$ cat config.mk
export PLATFORM = ihp-sg13g2
export DESIGN_NAME = tmod_master
export DESIGN_NICKNAME = d
export VERILOG_FILES = /design/src/rtl/tmod_pkg.sv /design/src/rtl/tmod_alarm_filter.sv /design/src/rtl/tmod_master.sv
export SDC_FILE = /design/constraint.sdc
export NUM_CORES = 1
export LEC_CHECK = 0
export BUFFER_PORTS_ARGS = -buffer_cell sg13g2_buf_4
export CAP_MARGIN = 20
export CORE_AREA = 20 20 110 113
export CTS_CLUSTER_DIAMETER = 50
export DETAILED_ROUTE_END_ITERATION = 7
export DIE_AREA = 0 0 130 133
export PLACE_DENSITY = 0.82
export SLEW_MARGIN = 15
export SYNTH_ARGS = -nofsm -noshare
export SYNTH_HDL_FRONTEND = slang
export SYNTH_SLANG_ARGS = --single-unit
$ cat constraint.sdc
create_clock -name clk -period 1.4 [get_ports clk]
set_clock_uncertainty 0.05 [all_clocks]
set_input_delay 0.14 -clock clk [delete_from_list [all_inputs] [get_ports clk]]
set_output_delay 0.14 -clock clk [all_outputs]
set_load 0.01 [all_outputs]
$ cat src/rtl/tmod_pkg.sv
// Shared opcode, status and state definitions for the temperature-module master.
package tmod_pkg;

    typedef enum logic [3:0] {
        OP_RESET         = 4'd0,
        OP_SET_LOW_TEMP  = 4'd1,
        OP_SET_HIGH_TEMP = 4'd2,
        OP_SET_MODE      = 4'd3,
        OP_OUT_TEMP      = 4'd4,
        OP_OUT_MIN       = 4'd5,
        OP_OUT_MAX       = 4'd6,
        OP_OUT_AVG       = 4'd7,
        OP_NOOP          = 4'd8
    } tmod_op_e;

    // 2'b11 is not named and is treated as OK by every consumer.
    typedef enum logic [1:0] {
        STATUS_OK   = 2'b00,
        STATUS_HIGH = 2'b01,
        STATUS_LOW  = 2'b10
    } tmod_status_e;

    typedef enum logic [1:0] {
        S_IDLE,
        S_ISSUE,
        S_WAIT_RSP,
        S_DONE
    } tmod_state_e;

    // Opcodes 4..7 return data; 0..3 are writes and 8..15 behave as NOOP.
    function automatic logic is_read_op(input logic [3:0] op);
        return op[3:2] == 2'b01;
    endfunction

endpackage

$ cat src/rtl/tmod_alarm_filter.sv
// Debounces one alarm condition: the alarm toggles only after ALARM_CNT
// consecutive cycles in which the condition disagrees with it.
module tmod_alarm_filter #(
    parameter int ALARM_CNT = 4
) (
    input  logic clk,
    input  logic reset,
    input  logic cond,
    output logic alarm
);

    localparam logic [3:0] CNT_LAST = 4'(ALARM_CNT - 1);

    logic [3:0] cnt_q;
    logic       alarm_q;

    // NOTE: non-blocking assignments so every register samples pre-edge values.
    always_ff @(posedge clk or posedge reset) begin
        if (reset) begin
            cnt_q   <= 4'd0;
            alarm_q <= 1'b0;
        end else if (cond == alarm_q) begin
            cnt_q <= 4'd0;
        end else if (cnt_q == CNT_LAST) begin
            alarm_q <= ~alarm_q;
            cnt_q   <= 4'd0;
        end else if (cnt_q != 4'hF) begin
            cnt_q <= cnt_q + 4'd1;
        end
    end

    assign alarm = alarm_q;

endmodule

$ cat src/rtl/tmod_master.sv
// Command master for the temperature slave: one command in flight, bounded
// waits with timeout, plus continuously filtered high/low alarms.
module tmod_master
    import tmod_pkg::*;
#(
    parameter int TIMEOUT   = 16,
    parameter int ALARM_CNT = 4
) (
    input  logic       clk,
    input  logic       reset,
    input  logic       req_valid,
    output logic       req_ready,
    input  logic [3:0] req_op,
    input  logic [7:0] req_opnd,
    output logic       rsp_valid,
    output logic [7:0] rsp_data,
    output logic       rsp_err,
    output logic [3:0] bus_op,
    output logic [7:0] bus_opnd,
    input  logic       bus_ready,
    input  logic       bus_valid,
    input  logic [7:0] bus_data,
    input  logic [1:0] bus_status,
    output logic       alarm_high,
    output logic       alarm_low
);

    localparam logic [7:0] WAIT_LAST = 8'(TIMEOUT - 1);

    tmod_state_e state_q;
    logic        req_ready_q;
    logic        rsp_valid_q;
    logic [7:0]  rsp_data_q;
    logic        rsp_err_q;
    logic [3:0]  bus_op_q;
    logic [7:0]  bus_opnd_q;
    logic [7:0]  wait_cnt_q;

    // bus_op/bus_opnd double as the captured command while in ISSUE.
    always_ff @(posedge clk or posedge reset) begin
        if (reset) begin
            state_q     <= S_IDLE;
            req_ready_q <= 1'b1;
            rsp_valid_q <= 1'b0;
            rsp_data_q  <= 8'd0;
            rsp_err_q   <= 1'b0;
            bus_op_q    <= OP_NOOP;
            bus_opnd_q  <= 8'd0;
            wait_cnt_q  <= 8'd0;
        end else begin
            rsp_valid_q <= 1'b0;
            case (state_q)
                S_IDLE: begin
                    if (req_valid && req_ready_q) begin
                        bus_op_q    <= req_op;
                        bus_opnd_q  <= req_opnd;
                        req_ready_q <= 1'b0;
                        rsp_data_q  <= 8'd0;
                        rsp_err_q   <= 1'b0;
                        wait_cnt_q  <= 8'd0;
                        state_q     <= S_ISSUE;
                    end
                end
                S_ISSUE: begin
                    if (bus_ready) begin
                        bus_op_q   <= OP_NOOP;
                        bus_opnd_q <= 8'd0;
                        wait_cnt_q <= 8'd0;
                        if (is_read_op(bus_op_q)) begin
                            state_q <= S_WAIT_RSP;
                        end else begin
                            rsp_valid_q <= 1'b1;
                            state_q     <= S_DONE;
                        end
                    end else if (wait_cnt_q == WAIT_LAST) begin
                        bus_op_q    <= OP_NOOP;
                        bus_opnd_q  <= 8'd0;
                        rsp_err_q   <= 1'b1;
                        rsp_valid_q <= 1'b1;
                        state_q     <= S_DONE;
                    end else begin
                        wait_cnt_q <= wait_cnt_q + 8'd1;
                    end
                end
                S_WAIT_RSP: begin
                    if (bus_valid) begin
                        rsp_data_q  <= bus_data;
                        rsp_valid_q <= 1'b1;
                        state_q     <= S_DONE;
                    end else if (wait_cnt_q == WAIT_LAST) begin
                        rsp_err_q   <= 1'b1;
                        rsp_valid_q <= 1'b1;
                        state_q     <= S_DONE;
                    end else begin
                        wait_cnt_q <= wait_cnt_q + 8'd1;
                    end
                end
                S_DONE: begin
                    req_ready_q <= 1'b1;
                    state_q     <= S_IDLE;
                end
                default: begin
                    state_q <= S_IDLE;
                end
            endcase
        end
    end

    assign req_ready = req_ready_q;
    assign rsp_valid = rsp_valid_q;
    assign rsp_data  = rsp_data_q;
    assign rsp_err   = rsp_err_q;
    assign bus_op    = bus_op_q;
    assign bus_opnd  = bus_opnd_q;

    logic cond_high;
    logic cond_low;

    assign cond_high = (bus_status == STATUS_HIGH);
    assign cond_low  = (bus_status == STATUS_LOW);

    tmod_alarm_filter #(.ALARM_CNT(ALARM_CNT)) u_alarm_high (
        .clk   (clk),
        .reset (reset),
        .cond  (cond_high),
        .alarm (alarm_high)
    );

    tmod_alarm_filter #(.ALARM_CNT(ALARM_CNT)) u_alarm_low (
        .clk   (clk),
        .reset (reset),
        .cond  (cond_low),
        .alarm (alarm_low)
    );

endmodule

== Yosys cells after proc, flatten, opt, wreduce, memory -nomap -nowiden ==
Index checks and enable logic that the tools add are counted.
Storage, ports and cells
  register bits: 43
  bits in latches: 0
  bits in writable memories: 0
  memory bits (read-only): 0
  bits of input ports: 27
  logic and storage cells: 90
  memories kept: 0
Operators by class
  add/subtract/negate cells: 3
  $mul: 0
  divide/modulo/power cells: 0
  order comparisons: 0
  equality and inequality tests: 18
  shift-type cells: 0
  muxes and demuxes: 38
  bitwise operators: 4
  reductions and logical operators: 15
Operators with widths (count)
  $mux 8: 8
  $mux 4: 9
  $pmux 8 s2: 2
  $pmux 8 s3: 1
  $mux 1: 9
  $reduce_and 3->1: 3
  $reduce_bool 3->1: 3
  $add 4x1->4 const B: 2
  $add 8x1->8 const B: 1
  $eq 4x2->1 const B: 2
  $eq 8x4->1 const B: 1
  $mux 2: 4
  $ne 2x2->1 const B: 4
  $ne 4x4->1 const B: 2
  $pmux 2 s4: 1
  $pmux 4 s2: 1
  $eq 2x1->1 const B: 3
  $eq 2x2->1 const B: 3
  $reduce_and 2->1: 3
  $reduce_bool 2->1: 3
  $not 1->1: 4
  $pmux 1 s2: 2
  $reduce_and 4->1: 1
  $ne 3x3->1 const B: 1
  4 further kinds: 5

== Logic depth before layout (Yosys ltp) ==
  depth in word-level cells: 4
  mapped depth: 6

== By module ==
From an unflattened synthesis, not the netlist that was laid out.
Second synthesis, totals
  cells, all modules: 222
  area, all modules: 3771.9 um2
Modules (own cells, without submodules)
  tmod_master: instances 1, cells an instance 180, area each 2966.3 um2, seq. area each 1616.6 um2
  tmod_alarm_filter: instances 2, cells an instance 21, area each 402.8 um2, seq. area each 244.9 um2

== Worst setup path before layout ==
OpenSTA, ideal clock, no wires.
  path kind: register to register
  start: register wait_cnt_q[4]
  end: register bus_op_q[0] (netlist: bus_op[0])
  arrival time: 874 ps
  required time: 1231 ps
  setup slack: 357 ps
  stages on the path, launching flop included: 6
  period minus slack after synthesis: 1043 ps
  cells stage by stage: dfrbpq_1 nor4_2 and2_2 o21ai_1 buf_4 a21o_1
Between the ends
  word-level cells in the longest chain between the ends: 3
Ends and longest elaborated chain
  start, declared: RTL line tmod_master.sv:37  | logic [7:0] wait_cnt_q;
  start signal, assigned: RTL line tmod_master.sv:82  | wait_cnt_q <= wait_cnt_q + 8'd1;
  start signal, assigned: RTL line tmod_master.sv:95  | wait_cnt_q <= wait_cnt_q + 8'd1;
  $eq 8x4->1: RTL line tmod_master.sv:75  | end else if (wait_cnt_q == WAIT_LAST) begin
  $ne 3x3->1 (no source line)
  $reduce_and 3->1 (no source line)
  end signal, assigned: RTL line tmod_master.sv:55  | bus_op_q <= req_op;
  end, declared: RTL line tmod_master.sv:35  | logic [3:0] bus_op_q;
Every way passes these cells.
A chain may end at the register's enable or synchronous reset.

== Final worst setup path ==
  start: register wait_cnt_q[0]
  end: register bus_opnd_q[6] (netlist: bus_opnd[6])
Between the ends
  word-level cells in the longest chain between the ends: 3
Ends and longest elaborated chain
  $eq 8x4->1: RTL line tmod_master.sv:75
  $ne 3x3->1 (no source line)
  $reduce_and 3->1 (no source line)
  end signal, assigned: RTL line tmod_master.sv:56  | bus_opnd_q <= req_opnd;
  end, declared: RTL line tmod_master.sv:36  | logic [7:0] bus_opnd_q;
Every way passes these cells.

==> results_dict.tcl <==
set metrics [dict create \
    status "completed" \
    synth-xor-area-share_pct 0.7442 \
    clkTransAtPathRegs_ns 0.05 \
    pwr-share-comb_pct 30.9 \
    port_buffers 51 \
    cts-root-buf "buf_4" \
    seq_area_frac_synth_pct 54.00 \
    tns_ns 0 \
    ys_ff_latch 43 \
    rows 23 \
    route.antenna.remaining_nets 0 \
    die_w_um 130 \
    grt_pass1_vias 1918 \
    cts_tree "built" \
    io_pins 52 \
    wl_per_cell_um 24.54 \
    yosys.area_share.simple_pct 20.56 \
    first_pass_iters 4 \
    synth_comb_area_leader "simple AND/OR/NAND/NOR gates" \
    synth_common_cells "dfrbpq_1, a21oi_1, nand2_1" \
    period_minus_slack_ns 1.242 \
    drv_cap 0 \
    max_freq_ghz 0.8053 \
    min_path_type "input pin to flip-flop" \
    routed_via_density 5.967 \
    slew_violations 0 \
    rsz0062_at_grt "false" \
    slew_headroom_pct 89.79 \
    die_area_um2 17290 \
    nFillCells 419 \
    cts_hold_buffers 0 \
    diodes 0 \
    grt_pass1_wl_mm 12.09 \
    yosysTopAreaCell "dfrbpq_1" \
    synth_area_per_cell_um2 17.18 \
    worst_slew_pin_slew_ns 0.2560 \
    synthCells 227 \
    post-route-drc-count 0 \
    clk_path_buf_depth 2 \
    cts_setup_buffers 0 \
    area_growth_pct 25.72 \
    synth_compound_area_share_pct 16.00 \
    powerDensity_nw_per_um2 860.2 \
    hpwlAfterDp_mm 5.816 \
    grt-ovfl-total 0 \
    pwr-share-seq_pct 56.5 \
    dr_wl_metal3_mm 2.870 \
    p_leak_nw 209.4 \
    synthMostInstantiatedCell "dfrbpq_1" \
    htree_levels 3 \
    switching_share_pct 25.93 \
    metal2Wirelength_mm 4.480 \
    p_switching_w 0.001094 \
    synthFlopType "dfrbpq_1" \
    gp_congestion 0.5159 \
    track_usage_pct 6.256 \
    startpoint_type "flip-flop" \
    die_h_um 133 \
    cts-resized-gates 0 \
    worstSetupPathType "flip-flop to flip-flop" \
    hold_viol_final 0 \
    antenna_found_initial 0 \
    taps 0 \
    critPathArrivalTime_ns 1.31 \
    p_clk_share_pct 12.5 \
    finish.utilization_pct 62.85 \
    finalSetupViolations 0 \
    numCtsBuffers 9 \
    synthMuxAreaShare_pct 5.117 \
    grt_start_max_net_pins 9 \
    vias 1820 \
    peakVddDrop_uv 8331 \
    synthTopCellsByArea "dfrbpq_1, a21oi_1, mux2_1" \
    min_period_over_period_pct 88.70 \
    yosysTopAreaCellShare_pct 54.00 \
    synthDistinctLibCells 27 \
    syn-num-nets 254 \
    p_int_w 0.003124 \
    detail_route.iter0.violations 78 \
    clk_latency_ns 0.23 \
    wirelength_mm 7.484 \
    nNetsFinal 329 \
    fanout_violations 0 \
    required_ns 1.47 \
    end_kind "flip-flop" \
    netlist_area_um2 3901 \
    crit_path_max_fanout 8 \
    core_um2 7804 \
    synth_warnings 1 \
    wl_metal4_um 134 \
    initial_core_util_pct 49.99 \
    cts_sinks 43 \
    drive_above_1_share_pct 22.30 \
]
-- logic make-up (layout without fill, tap and decap cells) --
logic type      count (synthesis)  after routing
compound gates                 61             61
xor+xnor                        2              2
buf+inv                        20             98
flops                          43             43
mux                            11             11
simple gates                   90             90
-- per-layer routing --
layer   global-route usage, %  vias up  part of all wire (%)
Metal1                      -      975                     -
Metal3                  8.238       19                    38
Metal4                 0.1107        0                   1.8
Metal2                  18.16      826                    60
Metal5                      0        -                     0
-- state kept, by name, indices dropped and copies added (netlist names) --
| name | flops |
|---|---|
| bus_op | 4 |
| bus_opnd | 8 |
| req_ready | 1 |
| rsp_data | 8 |
| rsp_err | 1 |
| rsp_valid | 1 |
| state_q | 2 |
| u_alarm_high.alarm | 1 |
| u_alarm_high.cnt_q | 4 |
| u_alarm_low.alarm | 1 |
| u_alarm_low.cnt_q | 4 |
| wait_cnt_q | 8 |
-- critical path, cell delays in order (launching register included) --
cell	delay, ns
dfrbpq_1	0.23
and4_1	0.24
and2_2	0.17
o21ai_1	0.15
buf_2	0.16
a21o_1	0.13
-- metrics by stage --
step	setup slack, ns	instance area, um2	hold slack [ns]	cells	power [W]
CTS	0.1597	4904	0.04371	305	0.004259
finish	0.1582	4904	0.05180	305	0.004219
global route	0.07284	4904	0.03600	305	0.004456
floorplan	0.2522	3901	0.2085	227	0.003120
detailed placement	0.1861	4746	0.2457	291	0.003725
global placement	0.2054	4746	0.2372	291	0.003684
-- cell type report --
cell class,instances,area [um2],area share [%]
clock buffer,9,130.6,2.664
clock inverter,5,27.22,0.5549
inverter,10,56.25,1.147
multi-input combinational,164,1655,33.74
sequential,43,2107,42.95
timing repair buffer,74,929.0,18.94
-- cells in the final DEF, fill, tap and decap left out, drive strengths merged --
cell	netlist	layout
xnor2	2	2
a221oi	1	1
dfrbpq	43	43
nor2	4	4
a22oi	5	5
a21o	14	14
nor4	3	3
nor2b	6	6
nand2b	7	7
buf	10	83
nor3	5	5
inv	10	15
or3	2	2
o21ai	12	12
mux2	11	11
or2	5	5
and4	2	2
nand3	20	20
and2	12	12
a21oi	29	29
nand2	24	24
-- power groups by stage --
| stage | clock (W) | sequential, W | combinational, W |
|---|---|---|---|
| 2_1_floorplan | 0 | 0.00239 | 0.000725 |
| 3_3_place_gp | 0 | 0.00240 | 0.00129 |
| 5_1_grt | 0.000589 | 0.00242 | 0.00145 |
| 4_1_cts | 0.000548 | 0.00239 | 0.00133 |
| 6_report | 0.000529 | 0.00238 | 0.00131 |
| 3_5_place_dp | 0 | 0.00241 | 0.00132 |
-- worst paths after layout --
kind	end	cells after the start	slack, ns	startpoint
min reg2reg	bus_op[2]$_DFFE_PP0P_	2	0.26	bus_op[2]$_DFFE_PP0P_
min in group asynchronous	u_alarm_low.alarm$_DFFE_PP0P_	2	0.22	reset
max	bus_opnd[6]$_DFFE_PP0P_	5	0.16	wait_cnt_q[0]$_DFFE_PP0P_
min	bus_op[2]$_DFFE_PP0P_	3	0.05	req_op[2]
max in group asynchronous	bus_opnd[0]$_DFFE_PP0P_	4	0.77	reset
max reg2reg	bus_opnd[6]$_DFFE_PP0P_	5	0.16	wait_cnt_q[0]$_DFFE_PP0P_
Power figures use the tool's default switching activity.
